==> config.mk <==
export PLATFORM = ihp-sg13g2
export DESIGN_NAME = mult_div_unit
export DESIGN_NICKNAME = d
export VERILOG_FILES = /design/src/rtl/mdu_pkg.sv /design/src/rtl/mdu_cond_neg.sv /design/src/rtl/mult_div_unit.sv
export SDC_FILE = /design/constraint.sdc
export NUM_CORES = 1
export LEC_CHECK = 0
export ABC_CLOCK_PERIOD_IN_PS = 5190
export BUFFER_PORTS_ARGS = -buffer_cell sg13g2_buf_2
export CORE_MARGIN = 20
export CORE_UTILIZATION = 55
export DETAILED_ROUTE_END_ITERATION = 12
export PLACE_DENSITY = 0.74
export SKIP_CTS_REPAIR_TIMING = 1
export SYNTH_ARGS = -nofsm -noshare
export SYNTH_HDL_FRONTEND = slang
export SYNTH_SLANG_ARGS = --single-unit
==> constraint.sdc <==
create_clock -name clk -period 5.19 [get_ports clk]
set_clock_uncertainty 0.05 [all_clocks]
set_input_delay 0.519 -clock clk [delete_from_list [all_inputs] [get_ports clk]]
set_output_delay 0.519 -clock clk [all_outputs]
set_load 0.02 [all_outputs]
==> src/rtl/mdu_pkg.sv <==
// Shared definitions for the multiply/divide unit. The control unit imports the
// same op encodings.
package mdu_pkg;

    typedef enum logic [1:0] {
        MDU_MULT  = 2'd0,
        MDU_MULTU = 2'd1,
        MDU_DIV   = 2'd2,
        MDU_DIVU  = 2'd3
    } mdu_op_e;

    typedef enum logic [1:0] {
        IDLE = 2'd0,
        RUN  = 2'd1,
        FIX  = 2'd2
    } mdu_state_t;

    function automatic logic op_is_div(input logic [1:0] op);
        return op[1];
    endfunction

    function automatic logic op_is_signed(input logic [1:0] op);
        return ~op[0];
    endfunction

endpackage

==> src/rtl/mdu_cond_neg.sv <==
// Conditional two's-complement negate; used for operand magnitudes and for the
// final sign correction of products, quotients and remainders.
module mdu_cond_neg #(
    parameter int unsigned W = 32
) (
    input  logic         neg_i,
    input  logic [W-1:0] val_i,
    output logic [W-1:0] res_o
);

    assign res_o = neg_i ? -val_i : val_i;

endmodule

==> src/rtl/mult_div_unit.sv <==
// Multicycle MULT/MULTU/DIV/DIVU unit: one bit per cycle over a shared
// 2*WIDTH accumulator, sign fix in a final cycle, results held in HI/LO.
module mult_div_unit
    import mdu_pkg::*;
#(
    parameter int unsigned WIDTH = 32
) (
    input  logic             clk,
    input  logic             reset,
    input  logic             start,
    input  logic [1:0]       op,
    input  logic [WIDTH-1:0] a,
    input  logic [WIDTH-1:0] b,
    output logic             busy,
    output logic             done,
    output logic             div_zero,
    output logic [WIDTH-1:0] hi,
    output logic [WIDTH-1:0] lo
);

    localparam int unsigned CW = $clog2(WIDTH + 1);

    mdu_state_t         state_q, state_d;
    logic [CW-1:0]      cnt_q, cnt_d;
    mdu_op_e            op_q, op_d;
    logic [WIDTH-1:0]   mb_q, mb_d;
    logic [2*WIDTH-1:0] acc_q, acc_d;
    logic               neg_res_q, neg_res_d;
    logic               neg_rem_q, neg_rem_d;
    logic               zero_q, zero_d;
    logic [WIDTH-1:0]   hi_q, hi_d, lo_q, lo_d;
    logic               done_q, done_d;
    logic               dz_q, dz_d;

    logic               sgn_in;
    logic [WIDTH-1:0]   mag_a, mag_b;
    logic [2*WIDTH-1:0] prod_fix;
    logic [WIDTH-1:0]   quot_fix, rem_fix;
    logic [WIDTH:0]     add_sum, rem_sh, diff;

    assign sgn_in = op_is_signed(op);

    mdu_cond_neg #(.W(WIDTH)) u_neg_a (
        .neg_i(sgn_in & a[WIDTH-1]), .val_i(a), .res_o(mag_a)
    );
    mdu_cond_neg #(.W(WIDTH)) u_neg_b (
        .neg_i(sgn_in & b[WIDTH-1]), .val_i(b), .res_o(mag_b)
    );
    mdu_cond_neg #(.W(2*WIDTH)) u_neg_prod (
        .neg_i(neg_res_q), .val_i(acc_q), .res_o(prod_fix)
    );
    mdu_cond_neg #(.W(WIDTH)) u_neg_quot (
        .neg_i(neg_res_q), .val_i(acc_q[WIDTH-1:0]), .res_o(quot_fix)
    );
    mdu_cond_neg #(.W(WIDTH)) u_neg_rem (
        .neg_i(neg_rem_q), .val_i(acc_q[2*WIDTH-1:WIDTH]), .res_o(rem_fix)
    );

    // Multiply: accumulator is {partial product, multiplier}, shifted right.
    // Divide: accumulator is {remainder, quotient}, shifted left.
    assign add_sum = {1'b0, acc_q[2*WIDTH-1:WIDTH]} + (acc_q[0] ? {1'b0, mb_q} : '0);
    assign rem_sh  = acc_q[2*WIDTH-1:WIDTH-1];
    assign diff    = rem_sh - {1'b0, mb_q};

    always_comb begin
        state_d   = state_q;
        cnt_d     = cnt_q;
        op_d      = op_q;
        mb_d      = mb_q;
        acc_d     = acc_q;
        neg_res_d = neg_res_q;
        neg_rem_d = neg_rem_q;
        zero_d    = zero_q;
        hi_d      = hi_q;
        lo_d      = lo_q;
        done_d    = 1'b0;
        dz_d      = 1'b0;
        unique case (state_q)
            IDLE: begin
                if (start) begin
                    op_d      = mdu_op_e'(op);
                    cnt_d     = '0;
                    neg_res_d = sgn_in & (a[WIDTH-1] ^ b[WIDTH-1]);
                    neg_rem_d = sgn_in & a[WIDTH-1];
                    zero_d    = op_is_div(op) && (b == '0);
                    if (op_is_div(op)) begin
                        mb_d  = mag_b;
                        acc_d = {{WIDTH{1'b0}}, mag_a};
                    end else begin
                        mb_d  = mag_a;
                        acc_d = {{WIDTH{1'b0}}, mag_b};
                    end
                    state_d = (op_is_div(op) && (b == '0)) ? FIX : RUN;
                end
            end
            RUN: begin
                cnt_d = cnt_q + CW'(1);
                if (op_is_div(op_q)) begin
                    acc_d = {(diff[WIDTH] ? rem_sh[WIDTH-1:0] : diff[WIDTH-1:0]),
                             acc_q[WIDTH-2:0], ~diff[WIDTH]};
                end else begin
                    acc_d = {add_sum, acc_q[WIDTH-1:1]};
                end
                if (cnt_q == CW'(WIDTH - 1)) begin
                    state_d = FIX;
                end
            end
            FIX: begin
                state_d = IDLE;
                done_d  = 1'b1;
                if (zero_q) begin
                    dz_d = 1'b1;
                end else if (op_is_div(op_q)) begin
                    hi_d = rem_fix;
                    lo_d = quot_fix;
                end else begin
                    {hi_d, lo_d} = prod_fix;
                end
            end
            default: state_d = IDLE;
        endcase
    end

    always_ff @(posedge clk) begin
        if (reset) begin
            state_q   <= IDLE;
            cnt_q     <= '0;
            op_q      <= MDU_MULT;
            mb_q      <= '0;
            acc_q     <= '0;
            neg_res_q <= 1'b0;
            neg_rem_q <= 1'b0;
            zero_q    <= 1'b0;
            hi_q      <= '0;
            lo_q      <= '0;
            done_q    <= 1'b0;
            dz_q      <= 1'b0;
        end else begin
            state_q   <= state_d;
            cnt_q     <= cnt_d;
            op_q      <= op_d;
            mb_q      <= mb_d;
            acc_q     <= acc_d;
            neg_res_q <= neg_res_d;
            neg_rem_q <= neg_rem_d;
            zero_q    <= zero_d;
            hi_q      <= hi_d;
            lo_q      <= lo_d;
            done_q    <= done_d;
            dz_q      <= dz_d;
        end
    end

    assign busy     = (state_q != IDLE);
    assign done     = done_q;
    assign div_zero = dz_q;
    assign hi       = hi_q;
    assign lo       = lo_q;

endmodule

==> results of run 1 <==
==> final cells by class <==
class / count / area [um2]
Inverter: 79 / 430.0
Tie cell: 174 / 1263
Multi-Input combinational cell: 1817 / 17970
Sequential cell: 174 / 8524
Clock buffer: 49 / 1504
Fill cell: 2869 / 19680
Clock inverter: 14 / 76.20
Timing Repair Buffer: 338 / 2698
==> path summary, 6_finish.rpt <==
path / from / endpoint / slack (ns)
worst min-delay path: hi[14] / hi[14] / 0.24
worst min register to register: hi[14] / hi[14] / 0.24
worst max register to register: acc_q[1] / hi[13] / 1.99
worst max-delay path: acc_q[1] / hi[13] / 1.99
==> metal layers <==
layer   routed length, um  part of all wire, %  track usage (%)
Metal2              34060                   48            29.92
Metal3              31710                   45            20.42
Metal4               4660                  6.6           0.7343
Metal5                299                 0.42                0
==> power groups by stage <==
stage	clock (mW)	combinational (mW)	sequential, mW
after detailed placement	0	0.665	1.98
after CTS	1.42	0.670	1.96
after global routing	1.49	0.749	1.97
after global placement	0	0.652	1.97
after floorplan	0	0.535	1.93
final	1.42	0.683	1.96
==> placed cells by master, fill, tap and decap left out, drive strengths merged <==
master,n
a21o,23
a21oi,238
a221oi,36
a22oi,58
and2,47
and3,8
and4,4
buf,387
dfrbpq,174
inv,93
mux2,49
nand2,251
nand2b,46
nand3,38
nand3b,9
nand4,18
nor2,337
nor2b,53
nor3,80
nor4,41
o21ai,203
or2,20
or3,9
or4,10
tiehi,174
xnor2,173
xor2,66
==> flip-flops by register name (all words and copies together) (netlist names) <==
name / count
div_zero: 1
cnt_q: 6
zero_q: 1
lo: 32
state_q: 2
acc_q: 64
neg_res_q: 1
op_q: 1
hi: 32
neg_rem_q: 1
done: 1
mb_q: 32
==> stage by stage <==
| stage | hold slack, ns | util [%] | total power, mW | area [um2] | worst slack [ns] |
|---|---|---|---|---|---|
| after detailed placement | 0.2361 | 59.23 | 2.640 | 30880 | 1.830 |
| after global placement | 0.2318 | 59.23 | 2.626 | 30880 | 1.900 |
| final | 0.2400 | 62.26 | 4.061 | 32470 | 1.995 |
| after global routing | 0.2515 | 62.26 | 4.201 | 32470 | 1.728 |
| after floorplan | 0.2251 | - | 2.469 | 30440 | 2.377 |
| after CTS | 0.2442 | 62.26 | 4.054 | 32470 | 2.005 |
==> cells by family (layout without fill, tap and decap cells) <==
| group | count (synthesis) | count (layout) | synth area share (%) |
|---|---|---|---|
| buffers and inverters | 371 | 480 | 9.184 |
| multiplexers | 49 | 49 | 3.047 |
| other | 1 | 174 | 0.02487 |
| XOR/XNOR | 239 | 239 | 11.89 |
| AND/OR/NAND/NOR | 971 | 971 | 27.94 |
| flip-flops | 174 | 174 | 29.21 |
| AO/OA/AOI/OAI | 558 | 558 | 18.70 |
==> worst register-to-register path, stage by stage (launching register included) <==
cell      delay, ns
dfrbpq_1       0.24
or4_1          0.26
nor4_2         0.15
nand4_1        0.25
nor4_2         0.22
nand4_1        0.29
nor4_2         0.33
nand3_1        0.31
nand2_1        0.16
and2_1         0.22
buf_1          0.21
nand2_1        0.12
xnor2_1        0.11
nand2_1        0.08
a21oi_1        0.08
==> results by group, run 1 <==
Timing
  – Slew headroom: a little under three quarters
  – Fin. Hold Viols: 0
  – Endpoints failing setup: 0
  – FMAX: ~0.31 GHz
  – Fin crit period: around 3.2 ns
  – Slew @ Worst Pin: 0.7050 ns
  – Setup TNS: 0 ns
  – Crit share post-route: between 60% and 70%
  – Max-fanout violation count: 1
  – RSZ-0062 raised after global routing: false
  – Slew Limit Fails: 0

Pwr
  – Clock group share of total power: around a third
  – PD cells: 125.1 mW/mm2
  – P_int: between 3 and 4 mW
  – Sequential share of power: between 40 and 50%
  – P_sw: about 0.98 mW
  – Maximum vdd ir drop: approximately 6.3 mV
  – Comb pwr share: between 15 and 20%
  – Sw frac: 24.02%
  – Pleak: between 1000 and 1500 nW

Clocking
  – Root Driver: buf_8
  – Clock Latency Late Sink: between 0.3 and 0.4 ns
  – Max clock buf depth: 3
  – H-Tree Depth: 5
  – Num CTS Buffers: 49
  – Worst-path clk slew: about 0.030 ns
  – Clock sink count: roughly 170
  – CTS tree: built

Synth
  – Synth top area share: ~29%
  – Most frequent cell after synthesis: nor2_1
  – Mapped Area: between 0.02 and 0.03 mm2
  – Register area share after synthesis: 29.21%
  – Post-synthesis register bit count: ~170
  – Syn Inst Count: approximately 2,400
  – Primary FF master, synth: dfrbpq_1
  – Mean area per synthesized cell: ~12 um2
  – Synth area leader: dfrbpq_1
  – Synth Warn #: 1
  – Synth top cells by count: nor2_1, buf_1, nand2_1
  – Area contributors post-synth: dfrbpq_1, xnor2_1, nor2_1, a21oi_1, buf_1
  – Unique masters post-synth: 35

Min path
  – Worst hold stages: 2
  – Tightest Hold Check Type: reg2reg

Worst setup path
  – Maximum fanout along the worst path: 8
  – Worst setup EP type: flop
  – Worst reg-to-reg path cell count: 14
  – Worst path top cell family by delay: simple AND/OR/NAND/NOR gates
  – Worst EP arrival: roughly 3.4 ns
  – Number of cells on the critical path: 14
  – Type of origin of the critical path: flop
  – Critical path class: reg2reg
  – Slowest stage delay, CP: 0.32 ns
  – WP buf/inv: 1
  – Slowest-stage cell, CP: nor4_2
  – Critical path, cell by cell: or4_1 -> nor4_2 -> nand4_1 -> nor4_2 -> nand4_1 -> nor4_2 -> nand3_1 -> nand2_1 -> and2_1 -> buf_1 -> nand2_1 -> xnor2_1 -> nand2_1 -> a21oi_1
  – Req. time, crit path: between 5 and 6 ns

Layout
  – Antenna cells: 0
  – Final std cells w/o fill: around 2,600
  – Number of nets in the layout: ~2,700
  – Layout Area Growth over Synthesis: 11.25%
  – Share of cells above drive strength 1: roughly 7.6%

Global route
  – Global-route wire length before repair: 108,900 um
  – Antenna violations before repair: 0
  – Largest net degree at the start of global routing: 17
  – Aggregate global-route resource usage: between 10 and 15%
  – Number of global-route vias before repair: ~16,000
  – Grt total ovfl: 0

Floorplan
  – Initial Util: a little under three fifths
  – Tapcell count: 0
  – Cell row count: 60
  – Die height: approximately 270 um
  – IO Count: about 140
  – Core area: 0.05215 mm2
  – Die Area: 0.07308 mm2
  – Die W: between 200 and 300 um

Placed design
  – HPWL after detailed placement: roughly 57,000 um
  – Cells after DPL: 2,582
  – Port Buffers: between 100 and 150
  – Final GP Congestion: approximately 0.58

Detailed routing
  – 1st-iter DRT viols: 1,248
  – Drt pass-1 iters: 5
  – DR WL/cell: roughly 27 um
  – Via density: roughly 6.3
  – DR DRC count: 0
  – WL final: about 70,000 um
  – ANT nets after route: 0
  – DR vias: between 15,000 and 20,000

Outcome
  – Failing checks: max-fanout violations
  – Outcome: finished with violations

Run
  – Total of max-cap violations: 0
(Power assumes the default switching activity.)
==> inputs of run 2 (changes only) <==
--- a/config.mk
+++ b/config.mk
@@ -5,12 +5,12 @@
 export SDC_FILE = /design/constraint.sdc
 export NUM_CORES = 1
 export LEC_CHECK = 0
-export ABC_CLOCK_PERIOD_IN_PS = 5190
+export ABC_CLOCK_PERIOD_IN_PS = 2700
 export BUFFER_PORTS_ARGS = -buffer_cell sg13g2_buf_2
 export CORE_MARGIN = 20
 export CORE_UTILIZATION = 55
 export DETAILED_ROUTE_END_ITERATION = 12
-export PLACE_DENSITY = 0.74
+export PLACE_DENSITY = 0.77
 export SKIP_CTS_REPAIR_TIMING = 1
 export SYNTH_ARGS = -nofsm -noshare
 export SYNTH_HDL_FRONTEND = slang
==> constraint.sdc (replaced) <==
create_clock -name clk -period 2.7 [get_ports clk]
set_clock_uncertainty 0.05 [all_clocks]
set_input_delay 0.27 -clock clk [delete_from_list [all_inputs] [get_ports clk]]
set_output_delay 0.27 -clock clk [all_outputs]
set_load 0.02 [all_outputs]
==> run 2 against run 1 <==
The flow still finishes with violations (max-fanout violations). Setup slack got worse by 1.9 ns. Final cell count rose by 5.2%. Routed wire length rose by 5.1%. Power rose by 95%. First-iteration DRC count rose by 11%. Flip-flop and latch count did not move. Non-clock buffer count rose by 137. Sequential power rose by 92%. Fmax rose by 21%. Die area did not move. Via count rose by 5.9%. Largest cell class unchanged.
==> results by group, run 2 (synthesized netlist as in run 1, its figures left out) <==
Outcome
  – Outcome: finished with violations
  – Failing checks: max-fanout violations

Worst setup path
  – Worst R2R End: hi[16]
  – Worst EP arrival: 2.86 ns (-0.53 ns)
  – Worst setup EP type: flop
  – R2r setup slk: 0.06 ns (-1.93 ns)
  – RR Startpoint: acc_q[3]
  – Type of origin of the critical path: flop
  – End of the critical path: hi[16]
  – Worst reg-to-reg path cell count: 17 (+3)
  – Maximum fanout along the worst path: 3 (-5)
  – Req. time, crit path: 2.92 ns (-2.47 ns)
  – Critical path class: reg2reg
  – Crit path from: acc_q[3]

Clocking
  – Num CTS Buffers: 49 (unchanged)
  – Clock sink count: 174 (unchanged)
  – Root Driver: buf_8
  – Worst-path clk slew: 0.03 ns (about the same)
  – CTS tree: built
  – H-Tree Depth: 5 (unchanged)
  – Clock Latency Late Sink: 0.39 ns (about the same)
  – Max clock buf depth: 3 (unchanged)

Detailed routing
  – WL Metal4: 6808 um (+46%)
  – WL final: 74,370 um (+5.1%)
  – DR DRC count: 0 (unchanged)
  – Drt pass-1 iters: 5 (unchanged)
  – DRT Metal2 WL: 35,520 um (+4.3%)
  – Metal3 wire length: 31,640 um (-0.21%)
  – Via density: 6.380 (+0.70%)
  – DR vias: 17,750 (+5.9%)
  – ANT nets after route: 0 (unchanged)
  – 1st-iter DRT viols: 1,382 (+11%)
  – DR WL/cell: 26.73 um (about the same)

Global route
  – Largest net degree at the start of global routing: 17 (unchanged)
  – Number of global-route vias before repair: 16,630 (+3.1%)
  – GR Layer Usage Metal2: 32.27% (+2.4 points)
  – Global-route wire length before repair: 112,300 um (+3.2%)
  – Metal3 Use GR: 19.60% (-0.82 points)
  – GR Layer Usage Metal4: 1.072% (+0.34 points)
  – Antenna violations before repair: 0 (unchanged)
  – Aggregate global-route resource usage: 12.94% (+0.43 points)
  – Busiest layer in global routing: Metal2
  – Grt total ovfl: 0 (unchanged)

Layout
  – Largest Register: acc_q
  – Number of nets in the layout: 2,839 (+5.1%)
  – Most frequent cells in the layout: nor2_1, buf_1, nand2_1, a21oi_1, o21ai_1
  – Max reg flops: 64 (unchanged)
  – Most common cell after layout, fill and taps aside: nor2_1
  – Layout Area Growth over Synthesis: 15.87%
  – Share of cells above drive strength 1: 9.885% (+2.3 points)
  – Fillcell total: 2,778 (-3.2%)
  – Final std cells w/o fill: 2,782 (+5.2%)
  – Final instance area: 0.03381 mm2 (+4.2%)
  – Antenna cells: 0 (unchanged)
  – Fin util: 64.84% (+2.6 points)

Pwr
  – Pleak: 1311 nW (-4.8%)
  – PD cells: 234.5 mW/mm2 (+87%)
  – Maximum vdd ir drop: 9.926 mV (+57%)

Timing
  – Fin crit period: 2.640 ns (-0.5551 ns)
  – RSZ-0062 raised after global routing: true
  – Fin. Hold Viols: 0 (unchanged)
  – Slew headroom: 73.51% (+1.6 points)
  – Setup TNS: 0 ns (unchanged)
  – Endpoints failing setup: 0 (unchanged)
  – Max-fanout violation count: 1 (unchanged)
  – Slew Limit Fails: 0 (unchanged)
  – Crit share post-route: 97.78% (+36 points)
  – FMAX: 0.3788 GHz (+21%)
  – Slew @ Worst Pin: 0.6642 ns (-0.04073 ns)
  – Setup ws final: 0.06001 ns (-1.935 ns)

Placed design
  – Post-DP Area: 0.03177 mm2 (+2.9%)
  – HPWL after detailed placement: 59,130 um (+4.4%)
  – Port Buffers: 135 (unchanged)
  – Final GP Congestion: 0.5976 (+3.1%)
  – Cells after DPL: 2,685 (+4.0%)
  – DP Worst Slack: -0.2321 ns (-2.062 ns)

Floorplan
  – Core area: 0.05215 mm2 (unchanged)
  – Die height: 270.3 um (unchanged)
  – Cell row count: 60 (unchanged)
  – Die W: 270.3 um (unchanged)
  – IO Count: 136 (unchanged)
  – Initial Util: 55.96% (unchanged)
  – Die Area: 0.07308 mm2 (unchanged)
  – Tapcell count: 0 (unchanged)

Min path
  – Tightest Hold Check Type: in2reg

Run
  – Total of max-cap violations: 0 (unchanged)
## run 2: changes by cell type in the layout (fill, tap and decap cells not counted), moves of 6 or more
cell | previous run | this run
buf_1 | 203 | 299
buf_2 | 135 | 160
buf_4 | 0 | 11
nor2b_1 | 53 | 47
nor2b_2 | 0 | 6
## run 2: worst min-delay path by stage
stage                      start        end  slack [ns]  depth (start not counted)
final                      op[0]  neg_res_q        0.12                          4
after global routing       op[0]  neg_res_q        0.07                          4
after CTS                  b[31]   mb_q[31]        0.07                          3
after detailed placement  hi[15]     hi[15]        0.24                          2
after global placement    hi[29]     hi[29]        0.23                          2
after floorplan           zero_q   div_zero        0.23                          1
## run 2: layout make-up
class,instances,area [um2],share of cell area (%)
tie,174,1263,3.735
inverter,79,430.0,1.272
clock inverter,14,76.20,0.2254
sequential,174,8533,25.24
timing repair buffer,475,3892,11.51
clock buffer,49,1504,4.448
multi-input combinational,1817,18110,53.57
## run 2: worst max-delay path, stage by stage (launching register included)
cell	delay (ns)
dfrbpq_2	0.19
or4_1	0.28
nor4_2	0.17
nand4_1	0.17
nor4_2	0.22
nand4_1	0.17
buf_4	0.12
nor4_2	0.13
nand3_1	0.14
buf_4	0.12
a21oi_2	0.09
buf_2	0.11
nand4_1	0.12
nand2_1	0.09
xor2_1	0.19
nor2_1	0.07
a21oi_1	0.08
nor2_1	0.04
## run 2: power breakdown
part | switching, mW | internal [mW] | total [mW]
Clock | 0.950 | 1.78 | 2.73
Combinational | 0.874 | 0.567 | 1.44
Sequential | 0.104 | 3.66 | 3.76
Total | 1.93 | 6.00 | 7.93
## run 2: through the flow
stage | power, mW | hold WS [ns]
finish | 7.929 | 0.1202
global route | 8.197 | 0.07098
CTS | 7.860 | 0.06910
detailed placement | 5.146 | 0.2364
global placement | 5.110 | 0.2311
floorplan | 4.746 | 0.2251
## run 2: per-layer routing
layer   share of wire, %  vias to the layer above
Metal4               9.2                       35
Metal3                43                     1026
Metal5              0.54                        -
Metal2                48                     8054
Metal1                 -                     8635
==> inputs of run 3 (changes only) <==
--- a/config.mk
+++ b/config.mk
@@ -5,12 +5,13 @@
 export SDC_FILE = /design/constraint.sdc
 export NUM_CORES = 1
 export LEC_CHECK = 0
+export ABC_AREA = 1
 export ABC_CLOCK_PERIOD_IN_PS = 2700
 export BUFFER_PORTS_ARGS = -buffer_cell sg13g2_buf_2
 export CORE_MARGIN = 20
 export CORE_UTILIZATION = 55
 export DETAILED_ROUTE_END_ITERATION = 12
-export PLACE_DENSITY = 0.77
+export PLACE_DENSITY = 0.78
 export SKIP_CTS_REPAIR_TIMING = 1
 export SYNTH_ARGS = -nofsm -noshare
 export SYNTH_HDL_FRONTEND = slang
==> run 3 against run 2 <==
The flow finishes with violations (max-fanout violations, negative setup slack). Count of clock-buffer cells in the layout increased by 1. Setup slack got worse by 0.96 ns. Global-route usage decreased by 0.34 points. Die area decreased by 5.4%. Critical endpoint is now lo[26]. Largest cell class unchanged.
==> results by group, run 3 <==
Floorplan
  – Initial Util: 56.00% (about the same)
  – Core area: 0.04883 mm2 (-6.4%)
  – Cell row count: 58 (-3.3%)
  – IO Count: 136 (unchanged)
  – Die height: 263.0 um (-2.7%)
  – Tapcell count: 0 (unchanged)
  – Die W: 263.0 um (-2.7%)
  – Die Area: 0.06915 mm2 (-5.4%)

Clocking
  – CTS tree: built
  – Clock sink count: 174 (unchanged)
  – Worst-path clk slew: 0.03 ns (about the same)
  – Root Driver: buf_8
  – Num CTS Buffers: 49 (unchanged)
  – Clock Latency Late Sink: 0.38 ns (about the same)
  – Max clock buf depth: 3 (unchanged)
  – H-Tree Depth: 5 (unchanged)

Layout
  – Max reg flops: 64 (unchanged)
  – Share of cells above drive strength 1: 18.79% (+8.9 points)
  – Most common cell after layout, fill and taps aside: buf_1
  – Antenna cells: 0 (unchanged)
  – Number of nets in the layout: 3,025 (+6.6%)
  – Layout Area Growth over Synthesis: 26.78%
  – Fin util: 70.99% (+6.1 points)
  – Largest Register: acc_q
  – Most frequent cells in the layout: buf_1, a21oi_1, nand2_1, o21ai_1, nor2_1

Timing
  – Fin crit period: 3.596 ns (+0.9556 ns)
  – Max-fanout violation count: 1 (unchanged)
  – Fin. Hold Viols: 0 (unchanged)
  – Slew headroom: 84.19% (+11 points)
  – Setup TNS: -57.71 ns (-57.71 ns)
  – Slew Limit Fails: 0 (unchanged)
  – Setup ws final: -0.8956 ns (-0.9556 ns)
  – Hold Worst Slack: 0.1575 ns (+0.03728 ns)
  – RSZ-0062 raised after global routing: true
  – FMAX: 0.2781 GHz (-27%)
  – Endpoints failing setup: 97 (+97)
  – Slew @ Worst Pin: 0.3965 ns (-0.2678 ns)
  – Crit share post-route: 133.2% (+35 points)

Pwr
  – Pleak: 1112 nW (-15%)
  – Power Total: 8.515 mW (+7.4%)
  – Comb pwr share: 23.1% (+4.9 points)
  – Maximum vdd ir drop: 5.774 mV (-42%)
  – PD cells: 245.6 mW/mm2 (+4.7%)
  – P_sw: 2.241 mW (+16%)
  – Sequential share of power: 44.6% (-2.8 points)
  – Clock group share of total power: 32.2% (-2.2 points)
  – P_int: 6.272 mW (+4.5%)
  – Sw frac: 26.32% (+2.0 points)

Placed design
  – HPWL after detailed placement: 54,340 um (-8.1%)
  – Port Buffers: 135 (unchanged)
  – Final GP Congestion: 0.5618 (-6.0%)

Worst setup path
  – Worst path top cell family by delay: simple AND/OR/NAND/NOR gates
  – Most Frequent Cell on Critical Path: buf_1
  – Slowest-stage cell, CP: xnor2_1
  – Critical path class: reg2reg
  – WP buf/inv: 17 (+14)
  – Worst EP arrival: 3.80 ns (+0.94 ns)
  – Slowest stage delay, CP: 0.23 ns (-0.05 ns)
  – Type of origin of the critical path: flop
  – Worst setup EP type: flop
  – Req. time, crit path: 2.90 ns (-0.02 ns)
  – Maximum fanout along the worst path: 2 (-1)

Synth
  – Synth top cells by count: nand2_1, a21oi_1, o21ai_1
  – Synth area leader: dfrbpq_1
  – Compound-Gate Fraction of Synth Area: 20.51% (+1.8 points)
  – Synth top area share: 31.18% (+2.0 points)
  – Post-synthesis xor/xnor area fraction: 8.388% (-3.5 points)
  – Most frequent cell after synthesis: nand2_1
  – Syn Inst Count: 2,113 (-11%)
  – Synth Warn #: 1 (unchanged)
  – Primary FF master, synth: dfrbpq_1
  – Mean area per synthesized cell: 12.94 um2 (+4.8%)
  – Register area share after synthesis: 31.18% (+2.0 points)
  – Combinational family with the most area after synthesis: simple AND/OR/NAND/NOR gates
  – Simple-gate portion of the synthesized area: 25.61% (-2.3 points)
  – Area contributors post-synth: dfrbpq_1, a21oi_1, o21ai_1, nand2_1, xnor2_1
  – Post-synthesis register bit count: 174 (unchanged)
  – Multiplexer area fraction after synthesis: 0.07300% (-3.0 points)
  – Unique masters post-synth: 41 (+17%)
  – Mapped Area: 0.02734 mm2 (-6.3%)

Run
  – Total of max-cap violations: 0 (unchanged)

Detailed routing
  – DR WL/cell: 24.67 um (-7.7%)
  – DR vias: 17,780 (+0.19%)
  – 1st-iter DRT viols: 1,456 (+5.4%)
  – ANT nets after route: 0 (unchanged)
  – WL final: 73,260 um (-1.5%)
  – Via density: 5.990 (-6.1%)
  – Drt pass-1 iters: 5 (unchanged)
  – DR DRC count: 0 (unchanged)

Global route
  – Global-route wire length before repair: 104,300 um (-7.2%)
  – Aggregate global-route resource usage: 12.60% (-0.34 points)
  – Number of global-route vias before repair: 15,930 (-4.2%)
  – Antenna violations before repair: 0 (unchanged)
  – Grt total ovfl: 0 (unchanged)
  – Largest net degree at the start of global routing: 17 (unchanged)

Outcome
  – Failing checks: max-fanout violations, negative setup slack
  – Outcome: finished with violations

Min path
  – Tightest Hold Check Type: in2reg
[run 3: cell types whose count changed in the layout (fill, tap and decap cells not counted), sizes merged, moves of 22 or more]
cell / delta
a21o: -23
inv: +126
xnor2: -61
nand2: +99
buf: +322
nor4: -37
mux2: -48
nor2: -94
a21oi: +38
nand3: +45
a22oi: -22
and2: -44
[run 3: cell type report]
cell class	count	area, um2
repair buffers	796	6621
fillers	2369	14170
inverters	205	1344
multi-input cells	1556	15320
clock inverters	14	76.20
tie cells	174	1263
clock buffers	50	1511
flip-flops and latches	174	8533
[run 3: worst reg2reg max path, delay by kind of cell (launching register included)]
family	cells	stage delay, ns
compound gates	1	0.12
xor+xnor	1	0.23
buf+inv	17	1.08
flops	1	0.21
simple gates	19	1.78
[run 3: power by group through the flow]
stage / combinational (mW) / sequential, mW / clock [mW]
3_5_place_dp: 1.70 / 3.83 / 0
3_3_place_gp: 1.65 / 3.82 / 0
4_1_cts: 1.72 / 3.79 / 2.75
6_report: 1.97 / 3.80 / 2.75
2_1_floorplan: 1.27 / 3.79 / 0
5_1_grt: 2.13 / 3.81 / 2.87
[run 3: final timing paths]
kind	startpoint	end	slack (ns)	cells past startpoint
hold / removal	b[31]	neg_res_q	0.16	4
setup / recovery	acc_q[1]	lo[26]	-0.90	38
setup reg to reg	acc_q[1]	lo[26]	-0.90	38
hold reg to reg	cnt_q[3]	cnt_q[3]	0.26	2
[run 3: kinds of logic (layout without fill, tap and decap cells)]
family / count (synthesis) / count (layout)
AO/OA/AOI/OAI: 574 / 574
XOR/XNOR: 158 / 158
buffers and inverters: 382 / 1065
flip-flops: 174 / 174
multiplexers: 1 / 1
other: 1 / 174
AND/OR/NAND/NOR: 823 / 823
[run 3: metrics by stage]
step / setup slack [ns] / instances / cell area [um2]
after floorplan: -0.4156 / 2286 / 28860
after global placement: -0.6383 / 2753 / 31340
after detailed placement: -0.7649 / 2753 / 31340
after CTS: -0.8006 / 2817 / 32930
after global routing: -1.125 / 2969 / 34660
final: -0.8956 / 2969 / 34660
[run 3: routing by layer]
layer   routed length, um  share of wire [%]  global-route usage [%]  up-vias
Metal2              36090                 49                   31.91     8040
Metal5                184               0.25                       0        -
Metal4               7629                 10                  0.7106       22
Metal1                  -                  -                       -     8595
Metal3              29350                 40                   19.21     1126
